`src/rtl/rra.sv`:
```
// rtl/rra.sv - N-way round-robin arbiter with registered one-hot grant
// Rotate the request vector to the pointer, priority-encode, then unrotate the winner.
module rra #(
    parameter int N = 4
) (
    input  logic         clk,
    input  logic         rst_n,
    input  logic [N-1:0] REQ,
    output logic [N-1:0] GNT
);

    localparam int PW = $clog2(N);
    localparam logic [PW:0] N_W = (PW+1)'(N);

    logic [PW-1:0] ptr;
    logic [PW-1:0] off;
    logic [PW-1:0] win;
    logic [PW-1:0] ptr_next;
    logic [PW:0]   sum;
    logic [N-1:0]  rot;
    logic          found;

    always_comb begin
        rot   = N'({REQ, REQ} >> ptr);
        found = 1'b0;
        off   = '0;
        for (int j = 0; j < N; j++) begin
            if (!found && rot[j]) begin
                found = 1'b1;
                off   = j[PW-1:0];
            end
        end
        sum      = {1'b0, ptr} + {1'b0, off};
        win      = (sum >= N_W) ? PW'(sum - N_W) : sum[PW-1:0];
        ptr_next = (win == PW'(N - 1)) ? '0 : win + 1'b1;
    end

    always_ff @(posedge clk) begin
        if (!rst_n) begin
            GNT <= '0;
            ptr <= '0;
        end else if (found) begin
            GNT <= N'(1) << win;
            ptr <= ptr_next;
        end else begin
            GNT <= '0;
        end
    end

endmodule

```
`config.mk`:
```
export PLATFORM = asap7
export DESIGN_NAME = rra
export DESIGN_NICKNAME = d
export VERILOG_FILES = /design/src/rtl/rra.sv
export SDC_FILE = /design/constraint.sdc
export NUM_CORES = 1
export LEC_CHECK = 0
export BUFFER_PORTS_ARGS = -buffer_cell BUFx2_ASAP7_75t_R
export CORE_AREA = 1 1 5.1 5.3
export CORNER = WC
export DETAILED_ROUTE_END_ITERATION = 10
export DIE_AREA = 0 0 6.1 6.3
export GPL_ROUTABILITY_DRIVEN = 0
export SYNTH_ARGS = -nofsm -noshare
export SYNTH_HDL_FRONTEND = slang
export SYNTH_SLANG_ARGS = --single-unit
```
`constraint.sdc`:
```
# times in ps, capacitances in fF
create_clock -name clk -period 720 [get_ports clk]
set_input_delay 72 -clock clk [delete_from_list [all_inputs] [get_ports clk]]
set_output_delay 72 -clock clk [all_outputs]
set_load 5 [all_outputs]
```
# --- Yosys cells after proc, flatten, opt, wreduce, memory -nomap -nowiden ---
# Cells that the tools add are included.
word_totals:
  mem_bits_rw: 0
  latchBits: 0
  elab_cells: 25
  output_inout_bits: 4
  mem_count: 0
  romBits: 0
  input_bits: 6
  ff_bits: 6
classes:
  n_div: 0
  add_sub_neg: 3
  shifts: 2
  bitwise: 0
  order_cmp: 1
  muxes: 9
  n_eq_ne: 1
  reduce_logical: 7
  mul: 0
ops:
  columns: ["cell", "n"]
  rows:
  - ["2-bit two-way mux", 4]
  - ["8-bit by 2-bit right shift with 4-bit output", 1]
  - ["1-bit two-way mux", 5]
  - ["1-bit by 2-bit << shifter with 4-bit output (first input constant)", 1]
  - ["2-bit by 2-bit adder with 3-bit output", 1]
  - ["3-bit >= comparator (second input constant)", 1]
  - ["1-bit logical AND", 3]
  - ["1-bit logical NOT", 3]
  - ["2-bit by 1-bit adder with 2-bit output (second input constant)", 1]
  - ["2-bit equality test (second input constant)", 1]
  - ["2-bit AND reduction", 1]
  - ["2-bit by 1-bit subtractor with 2-bit output (second input constant)", 1]

# --- Logic depth before layout (Yosys ltp) ---
# Gate-level depths: netlist (run 1).
depth:
  ltp_word: 16
  depth_mapped: 5
  depth_no_buf: 4

# --- Least setup slack after synthesis (run 1) ---
# No wires, ideal clock.
synth_timing:
  path_kind: "flip-flop to flip-flop"
  startpoint: "register ptr[1]"
  endpoint: "register GNT[1]"
  path_stages_with_launch: 6
  n_path_buf: 1
  required_ps: 690.0
  setup_time_ps: 30.0
  synth_period_minus_slack_ps: 301.9
  t_arrival_ps: 271.9
  setup_slack_ps: 418.1
  path_cell_list: "DFFHQNx1 -> BUFx6f -> INVx2 -> OA211x2 -> AOI211x1 -> AND5x1"
synth_via:
  elab_chain_cells: 15
  elab_cells_between_ends: 20
  cone_classes: "add/sub (2); order compare (1); shift (2); mux (8); reduce/logical (7)"
synth_rtl:
  columns: ["element", "line_no", "source"]
  rows:
  - ["start: declaration", "15", "logic [PW-1:0] ptr;"]
  - ["start signal: assignment", "44", "ptr <= ptr_next;"]
  - ["8-bit by 2-bit right shift with 4-bit output", "24", "rot = N'({REQ, REQ} >> ptr);"]
  - ["1-bit two-way mux", "28", "if (!found && rot[j]) begin"]
  - ["1-bit logical NOT", "28", null]
  - ["1-bit logical AND", "28", null]
  - ["1-bit two-way mux", "28", null]
  - ["1-bit logical NOT", "28", null]
  - ["1-bit logical AND", "28", null]
  - ["1-bit two-way mux", "28", null]
  - ["1-bit logical NOT", "28", null]
  - ["1-bit logical AND", "28", null]
  - ["2-bit two-way mux", "28", null]
  - ["2-bit by 2-bit adder with 3-bit output", "33", "sum = {1'b0, ptr} + {1'b0, off};"]
  - ["3-bit >= comparator or 2-bit by 1-bit subtractor with 2-bit output (tied branches)", "34", "win = (sum >= N_W) ? PW'(sum - N_W) : sum[PW-1:0];"]
  - ["2-bit two-way mux", "34", null]
  - ["1-bit by 2-bit << shifter with 4-bit output", "43", "GNT <= N'(1) << win;"]
  - ["end signal: assignment", "43", null]
  - ["end: declaration", "9", "output logic [N-1:0] GNT"]
# Several ways; a longest one is shown, not always the timed one.
# A chain may end at the register's enable or synchronous reset.

# --- Final worst setup path (run 1) ---
# Same ends and word-level chain as after synthesis.

==> out/results.tsv, run 1 <==
metric	value	unit
max-slew violation count	0	
RSZ-0062 raised after global routing	no	
Gates resized, CTS repair	0	
die area	38.43	µm²
initial DRC count	8	
cts hold-fix bufs	0	
Clk pwr share	24.7	%
switching share of power	32.23	%
required time of the critical path	750	ps
# IOs	10	
Post-Syn Nets	66	
clk root buf	BUFx2	
H-tree depth	1	
critical path's slowest cell	DFFHQNx1	
DRC violations left	0	
Die Wd	6.100	µm
M4 WL post-DR	11	µm
Flop pwr share	41.7	%
core footprint	16.40	µm²
Final ANT Viol Nets	0	
synthesized area	6.926	µm²
WHS	73.36	ps
CTS clock-pin slew for the worst setup and hold paths	19	ps
Min Clock Period, post-route	343.7	ps
Worst slew margin	61.74	%
maxcap violations	0	
count of inserted antenna diode cells	0	
CTS Sinks	6	
sequential area share after synthesis	25.26	%
WL final	106	µm
Starting Density	42.23	%
switching pwr	0.007665	mW
Post CTS Setup Buffer Count	0	
synthesized flop and latch total	6	
Area Overhead vs Synth	16.62	%
CP Max Fanout	9	
nets@finish	75	
final period utilization	47.74	%
Skew-Pair Late Insertion Delay	52	ps
crit path buf inv count	1	
CTS tree	done	
post-synth cell types	24	
setup TNS	0	ps
vias per std cell	4.948	
WL per Instance	1.093	µm
Static Leak	77.85	nW
vias in the first global route	501	
CTS buffer count	3	
drt pass-1 iters	3	
vias	480	
Max Clk Rate	2909	MHz
# rows	15	
Comb power frac	33.7	%
first-pass GRT wire length	193	µm
status	finished clean	
maximum vdd drop	0.8005	mV
Worst path max stage delay	120	ps
Cell Pwr Density	2944	nW/µm²
slew of the pin with the lowest slew margin	122.4	ps
ratio of cells with drive above 1 in the final layout	40.30	%
GR Util All Layers	3.962	%
final setup fails	0	
Hold Vio Cnt, Final	0	
routed wl M3	50	µm
DP HPWL	86.10	µm
largest net degree at the start of global routing	12	
worst-case clock skew	2.783	ps
CP arrival	374	ps
Avg Cell Area, Syn	0.1154	µm²
cells along the critical path	INVx2, OA211x2, AOI211x1, AND5x1	
Worst Setup End Kind	flop	
crit start category	flop	
CP top delay family	flip-flops	
yosys synthesis warning count	1	
total power	0.02378	mW
P_int	0.01604	mW
Hold WC Path Type	in2reg	
die extent in y	6.300	µm
grt ovf	0	
WL M2	42	µm
CP Class	reg2reg	
PortBufs	9	
cell count after synthesis	60	
CTS max path bufs	2	
-- cells in the mapped netlist --
master	instances	area share, %
AND4x1	1	1.5
OA211x2	2	3.4
AOI211x1	2	5.1
DFFHQNx1	6	25
NOR2x1	3	3.8
BUFx6f	3	6.3
INVx1	11	6.9
NAND2x1	3	3.8
AO22x2	1	2.1
AO21x1	8	10
AND4x2	1	1.7
INVx2	1	0.84
OR2x2	3	3.8
OA21x2	4	5.9
BUFx2	1	1.1
AOI22x1	1	2.1
AO222x2	1	2.5
AND3x1	1	1.3
AOI221x1	1	2.9
OR4x2	1	1.7
AND5x1	1	1.7
AND2x2	1	1.3
AO22x1	2	3.8
BUFx3	1	1.3
-- flip-flops by register name (all words and copies together), names as in the netlist --
| register | flops |
|---|---|
| ptr | 2 |
| GNT | 4 |
-- cells in the final DEF (no fill, tap or decap), types with 2 or more instances in the layout --
cell,instances
AO21x1,8
AO22x1,2
AOI211x1,2
BUFx2,12
DFFHQNx1,6
INVx1,11
NAND2x1,3
NOR2x1,3
OA211x2,2
OA21x2,4
OR2x2,3
-- layer usage --
layer  GRT usage (%)  up-vias  part of all wire [%]
M7                 0        -                     0
M5             2.503        0                   1.9
M4             2.294        3                    10
M3             7.160       12                    47
M2             7.677      243                    40
M1                 -      222                     -
M6                 0        0                     0
-- worst register-to-register path: cells and delay by family (launching register included) --
family | cells | stage delay [ps]
AO/OA/AOI/OAI | 2 | 97
buffers and inverters | 1 | 40
flip-flops | 1 | 120
AND/OR/NAND/NOR | 1 | 65
-- worst paths after layout --
check	slack, ps	startpoint	cells past startpoint	to
hold reg to reg	144	ptr[1]	2	GNT[2]
setup / recovery	376	ptr[1]	4	GNT[1]
setup reg to reg	376	ptr[1]	4	GNT[1]
hold / removal	73	rst_n	3	ptr[0]
-- power groups by stage --
stage / Clock [mW] / Combinational, mW / Sequential, mW
after global routing: 0.00634 / 0.00844 / 0.00996
after floorplan: 0 / 0.00808 / 0.00941
final: 0.00587 / 0.00801 / 0.00991
after global placement: 0 / 0.00805 / 0.0101
after detailed placement: 0 / 0.00804 / 0.0101
after CTS: 0.00607 / 0.00805 / 0.00989
-- metrics by stage --
step	std cells	utilization, %	cell area [µm²]	worst slack, ps
after detailed placement	94	47.91	7.859	377.0
after global placement	94	47.91	7.859	382.5
after floorplan	60	-	6.926	418.1
after global routing	97	49.24	8.077	360.8
final	97	49.24	8.077	376.3
after CTS	97	49.24	8.077	376.5
-- cells by family after synthesis --
group	Yosys count	share of synthesized area, %
simple gates	15	20.42
buf+inv	17	16.42
compound gates	22	37.89
flops	6	25.26
-- layout make-up --
type                    count  area [µm²]
fillers                   102       8.325
multi-input cells          37       4.039
flip-flops and latches      6       1.750
well taps                  30      0.8748
repair buffers              9      0.6561
inverters                  12      0.5395
clock buffers               3      0.2187
(Power assumes the default switching activity.)
==> inputs of run 2 (changes only) <==
==> constraint.sdc (replaced) <==
# times in ps, capacitances in fF
create_clock -name clk -period 360 [get_ports clk]
set_input_delay 36 -clock clk [delete_from_list [all_inputs] [get_ports clk]]
set_output_delay 36 -clock clk [all_outputs]
set_load 5 [all_outputs]
==> run 2 against run 1 <==
  * Combinational power increased by 110%
  * Clock skew about the same
  * Via count increased by 9.2%
  * First-iteration DRC count increased by 88%
  * Sequential power increased by 94%
==> out/results.tsv, run 2 (synthesis results as in run 1) <==
metric	value	unit	change
status	finished clean		unchanged
maximum vdd drop	1.586	mV	was 0.8005 mV
CTS max path bufs	2		unchanged
commonest non-fill, non-tap cell in the layout	BUFx2		unchanged
Min Clock Period, post-route	321.8	ps	was 343.7 ps
Largest register FFs	4		unchanged
Die Wd	6.100	µm	unchanged
CTS buffer count	3		unchanged
Static Leak	78.82	nW	was 77.85 nW
worst slack at placement	40.08	ps	was 377.0 ps
Cell Pwr Density	5908	nW/µm²	was 2944 nW/µm²
Starting Density	42.23	%	unchanged
DP HPWL	89.10	µm	was 86.10 µm
vias in the first global route	503		was 501
largest net degree at the start of global routing	12		unchanged
slew of the pin with the lowest slew margin	118.9	ps	was 122.4 ps
vias	524		was 480
CTS tree	done		unchanged
CTS clock-pin slew for the worst setup and hold paths	20	ps	was 19 ps
WL final	114	µm	was 106 µm
nets@finish	76		was 75
total power	0.04815	mW	was 0.02378 mW
Gates resized, CTS repair	0		unchanged
commonest cells after routing, fill and taps aside	13 x BUFx2, 11 x INVx1, 8 x AO21x1		was 12 x BUFx2, 11 x INVx1, 8 x AO21x1
die extent in y	6.300	µm	unchanged
Finished Core Util	49.69	%	was 49.24%
H-tree depth	1		unchanged
DRC violations left	0		unchanged
CP Max Fanout	11		was 9
Hold WC Path Type	in2reg		unchanged
Hold Vio Cnt, Final	0		unchanged
clk root buf	BUFx2		unchanged
CP arrival	353	ps	was 374 ps
drt pass-1 iters	2		was 3
RSZ-0062 raised after global routing	no		unchanged
Largest Register	GNT		unchanged
CTS Sinks	6		unchanged
final worst slack	38.18	ps	was 376.3 ps
Worst slew margin	62.86	%	was 61.74%
Skew-Pair Late Insertion Delay	53	ps	was 52 ps
final period utilization	89.39	%	was 47.74%
# rows	15		unchanged
Post CTS Setup Buffer Count	0		unchanged
PortBufs	9		unchanged
required time of the critical path	391	ps	was 750 ps
core footprint	16.40	µm²	unchanged
final setup fails	0		unchanged
vias per std cell	5.347		was 4.948
count of inserted antenna diode cells	0		unchanged
setup TNS	0	ps	unchanged
max-slew violation count	0		unchanged
Final ANT Viol Nets	0		unchanged
WL per Instance	1.163	µm	was 1.093 µm
die area	38.43	µm²	unchanged
Worst Setup End Kind	flop		unchanged
Largest regs	GNT x4, ptr x2		unchanged
maxcap violations	0		unchanged
initial DRC count	15		was 8
worst-case clock skew	2.772	ps	was 2.783 ps
Area Overhead vs Synth	17.68	%	was 16.62%
first-pass GRT wire length	202	µm	was 193 µm
# IOs	10		unchanged
WHS	36.19	ps	was 73.36 ps
CP Class	reg2reg		unchanged
GR Util All Layers	4.176	%	was 3.962%
ratio of cells with drive above 1 in the final layout	41.18	%	was 40.30%
cts hold-fix bufs	0		unchanged
grt ovf	0		unchanged
crit start category	flop		unchanged
Filler cells	92		was 102
Max Clk Rate	3107	MHz	was 2909 MHz
==> run 2: metal layers <==
layer	routed length, µm	vias up	global-route usage (%)
M1	-	224	-
M2	41	263	7.803
M3	52	30	7.648
M4	15	7	2.752
M5	4	0	2.503
M6	0	0	0
M7	0	-	0
==> run 2: metrics by stage <==
| stage | std cells | cell area, µm² |
|---|---|---|
| 6_report | 98 | 8.150 |
| 5_1_grt | 98 | 8.150 |
| 4_1_cts | 98 | 8.150 |
| 3_5_place_dp | 95 | 7.932 |
| 3_3_place_gp | 95 | 7.932 |
| 2_1_floorplan | 60 | 6.926 |
==> run 2: critical path, cell delays in order (launching register included) <==
cell      delay (ps)
DFFHQNx1         121
OA211x2           83
AOI211x1          29
AND5x1            66
==> run 2: power breakdown <==
group          internal, mW  switching (mW)  leakage [nW]
Clock               0.00657         0.00542          2.83
Sequential           0.0179         0.00131          16.6
Combinational       0.00780         0.00908          59.3
==> run 2: layout make-up <==
type	instances	area, µm²	share of cell area [%]
Multi-Input combinational cell	37	4.039	49.55
Tap cell	30	0.8748	10.73
Sequential cell	6	1.750	21.47
Inverter	12	0.5395	6.619
Clock buffer	3	0.2187	2.683
Timing Repair Buffer	10	0.7290	8.945
==> run 2: final timing paths <==
path,start,endpoint,slack (ps),cells past startpoint
hold reg to reg,ptr[1],GNT[2],133,3
setup reg to reg,ptr[0],GNT[1],38,3
setup / recovery,ptr[0],GNT[1],38,3
hold / removal,rst_n,ptr[1],36,3
==> inputs of run 3 (changes only) <==
==> config.mk (replaced) <==
export PLATFORM = asap7
export DESIGN_NAME = rra
export DESIGN_NICKNAME = d
export VERILOG_FILES = /design/src/rtl/rra.sv
export SDC_FILE = /design/constraint.sdc
export NUM_CORES = 1
export LEC_CHECK = 0
export ABC_AREA = 1
export BUFFER_PORTS_ARGS = -buffer_cell BUFx2_ASAP7_75t_R
export CORE_UTILIZATION = 56
export CORNER = WC
export DETAILED_ROUTE_END_ITERATION = 10
export GPL_ROUTABILITY_DRIVEN = 0
export PLACE_DENSITY = 0.79
export SYNTH_ARGS = -nofsm -noshare
export SYNTH_HDL_FRONTEND = slang
export SYNTH_SLANG_ARGS = --single-unit
==> run 3 against run 2 <==
  * The run now ends with setup timing unresolved
  * Critical path depth increased by 6
  * Via count increased by 47%
  * Clock skew increased by 2.5 ps
  * Die area about the same
  * Maximum frequency decreased by 21%
  * Area after synthesis increased by 43%
  * Worst hold slack improved by 16 ps
  * Synthesized cell count increased by 47%
  * Critical endpoint is now GNT[3]
  * Largest cell class unchanged
  * Highest routed layer unchanged
==> out/results.tsv, run 3 <==
metric	value	unit	change
status	finished with violations		was finished clean
failing checks	setup timing		
crit start category	flop		unchanged
vias per std cell	5.340		was 5.347
Final ANT Viol Nets	0		unchanged
clk root buf	BUFx2		unchanged
cells along the critical path	BUFx6f, BUFx4f, AND2x2, OAI21x1, NAND2x2, NOR2x2, NAND2x1, XOR2x2, AND3x2		was OA211x2, AOI211x1, AND5x1
CTS max path bufs	2		unchanged
Worst slew margin	78.93	%	was 62.86%
vias in the first global route	747		was 503
CP Max Fanout	6		was 11
Cells after DPL	140		was 95
Finished Core Util	80.87	%	was 49.69%
total power	0.2188	mW	was 0.04815 mW
Largest regs	GNT x4, ptr x2		unchanged
async set-reset flop share out of synthesis	0	%	unchanged
Post-Syn Nets	94		was 66
setup TNS	-250.4	ps	was 0 ps
CTS clock-pin slew for the worst setup and hold paths	23	ps	was 20 ps
GR Util All Layers	6.204	%	was 4.176%
post-synth top area share	17.73	%	was 25.26%
# rows	15		unchanged
PortBufs	9		unchanged
core footprint	16.84	µm²	was 16.40 µm²
Hold WC Path Type	in2reg		unchanged
Skew-Pair Late Insertion Delay	54	ps	was 53 ps
grt ovf	0		unchanged
WL final	178	µm	was 114 µm
vias	769		was 524
Min Clock Period, post-route	408.1	ps	was 321.8 ps
Worst path max stage delay	81	ps	was 121 ps
Starting Density	58.62	%	was 42.23%
final setup fails	6		was 0
first-pass GRT wire length	288	µm	was 202 µm
post-synth cell types	20		was 24
most frequent cell after synthesis	NAND2x1		was INVx1
sequential area share after synthesis	17.73	%	was 25.26%
slew of the pin with the lowest slew margin	67.42	ps	was 118.9 ps
Die Wd	6.198	µm	was 6.100 µm
cts hold-fix bufs	0		unchanged
synthesized area	9.871	µm²	was 6.926 µm²
Largest Register	GNT		unchanged
WL per Instance	1.236	µm	was 1.163 µm
RSZ-0062 raised after global routing	yes		was no
die extent in y	6.198	µm	was 6.300 µm
Hold Vio Cnt, Final	0		unchanged
Non-Filler Instances	144		was 98
largest area contributor in the netlist	DFFHQNx1		unchanged
critical path's slowest cell	DFFHQNx1		unchanged
synth top area cells	DFFHQNx1 18%, AOI21x1 15%, NAND2x1 14%, OAI21x1 11%, NOR2x1 8.9%		was DFFHQNx1 25%, AO21x1 10%, INVx1 6.9%, BUFx6f 6.3%, OA21x2 5.9%
top_reg_cell synth	DFFHQNx1		unchanged
H-tree depth	1		unchanged
Avg Cell Area, Syn	0.1122	µm²	was 0.1154 µm²
final worst slack	-48.12	ps	was 38.18 ps
# IOs	10		unchanged
CTS buffer count	3		unchanged
maximum vdd drop	6.189	mV	was 1.586 mV
Worst Setup End Kind	flop		unchanged
Max Clk Rate	2450	MHz	was 3107 MHz
CTS tree	done		unchanged
CP arrival	440	ps	was 353 ps
Static Leak	153.1	nW	was 78.82 nW
nets@finish	122		was 76
worst-case clock skew	5.234	ps	was 2.772 ps
count of inserted antenna diode cells	0		unchanged
largest net degree at the start of global routing	8		was 12
die area	38.42	µm²	was 38.43 µm²
final period utilization	113.4	%	was 89.39%
commonest non-fill, non-tap cell in the layout	BUFx2		unchanged
maxcap violations	0		unchanged
drt pass-1 iters	2		unchanged
most frequent cells after synthesis	16 x NAND2x1, 13 x AOI21x1, 12 x INVx1		was 11 x INVx1, 8 x AO21x1, 6 x DFFHQNx1
DP HPWL	148.6	µm	was 89.10 µm
cell count after synthesis	88		was 60
synthesized flop and latch total	6		unchanged
required time of the critical path	392	ps	was 391 ps
yosys synthesis warning count	1		unchanged
Area Overhead vs Synth	37.96	%	was 17.68%
Largest register FFs	4		unchanged
CP Class	reg2reg		unchanged
CTS Sinks	6		unchanged
ratio of cells with drive above 1 in the final layout	45.61	%	was 41.18%
DRC violations left	0		unchanged
Cell Pwr Density	16070	nW/µm²	was 5908 nW/µm²
commonest cells after routing, fill and taps aside	18 x BUFx2, 13 x AOI21x1, 12 x NAND2x1		was 13 x BUFx2, 11 x INVx1, 8 x AO21x1
initial DRC count	8		was 15
max-slew violation count	0		unchanged
run 3: kinds of logic (layout without fill, tap and decap cells):
logic type | count (synthesis) | in the layout | share of synthesized area, %
buffers and inverters | 16 | 42 | 10.04
DFF | 6 | 6 | 17.73
xor gates and xnor gates | 1 | 1 | 1.625
and+or+nand+nor | 42 | 42 | 43.72
AOI/OAI and AO/OA | 23 | 23 | 26.88
run 3: layout make-up:
class	count	area [µm²]
fillers	84	3.222
inverters	14	0.6998
well taps	30	0.8748
clock buffers	3	0.2187
repair buffers	25	2.464
flip-flops and latches	6	1.750
multi-input cells	66	7.611
run 3: worst paths after layout:
check                             from  endpoint  slack (ps)  cells past startpoint
worst min register to register  ptr[0]    ptr[0]         159                      4
worst max register to register  ptr[0]    GNT[3]         -48                      9
worst max-delay path            ptr[0]    GNT[3]         -48                      9
worst min-delay path             rst_n    ptr[1]          52                      4
run 3: worst max-delay path, delay by kind of cell, from the launching register on:
| kind | cells | cell delay (ps) |
|---|---|---|
| buffers and inverters | 2 | 76 |
| flip-flops | 1 | 81 |
| AND/OR/NAND/NOR | 5 | 140 |
| AO/OA/AOI/OAI | 1 | 25 |
| XOR/XNOR | 1 | 61 |
run 3: through the flow:
| step | hold WS [ps] | setup slack (ps) | instance area (µm²) |
|---|---|---|---|
| floorplan | 74.59 | -55.91 | 9.944 |
| global placement | 106.6 | -59.40 | 12.48 |
| detailed placement | 109.0 | -70.18 | 12.48 |
| CTS | 52.69 | -45.99 | 13.56 |
| global route | 53.53 | -59.11 | 13.62 |
| finish | 51.95 | -48.12 | 13.62 |
run 3: power breakdown:
group,switching [mW],internal (mW),total (mW)
registers,0.00261,0.0283,0.0309
logic,0.102,0.0735,0.176
clock network,0.00575,0.00658,0.0123
total,0.110,0.108,0.219
run 3: repair_timing:
item                                    in CTS  in global routing
hold endpoints to repair                     0                  0
endpoints found under the setup margin       6                  6
setup buffers                                1                  0
pin swaps                                   14                  5
resized for setup                           16                  1
run 3: per-layer routing:
layer | vias up | global-route usage (%) | wire, µm
M1 | 328 | - | -
M2 | 410 | 13.66 | 72
M3 | 26 | 12.49 | 90
M4 | 5 | 1.171 | 9
M5 | 0 | 2.881 | 6
M6 | 0 | 0 | 0
M7 | - | 0 | 0
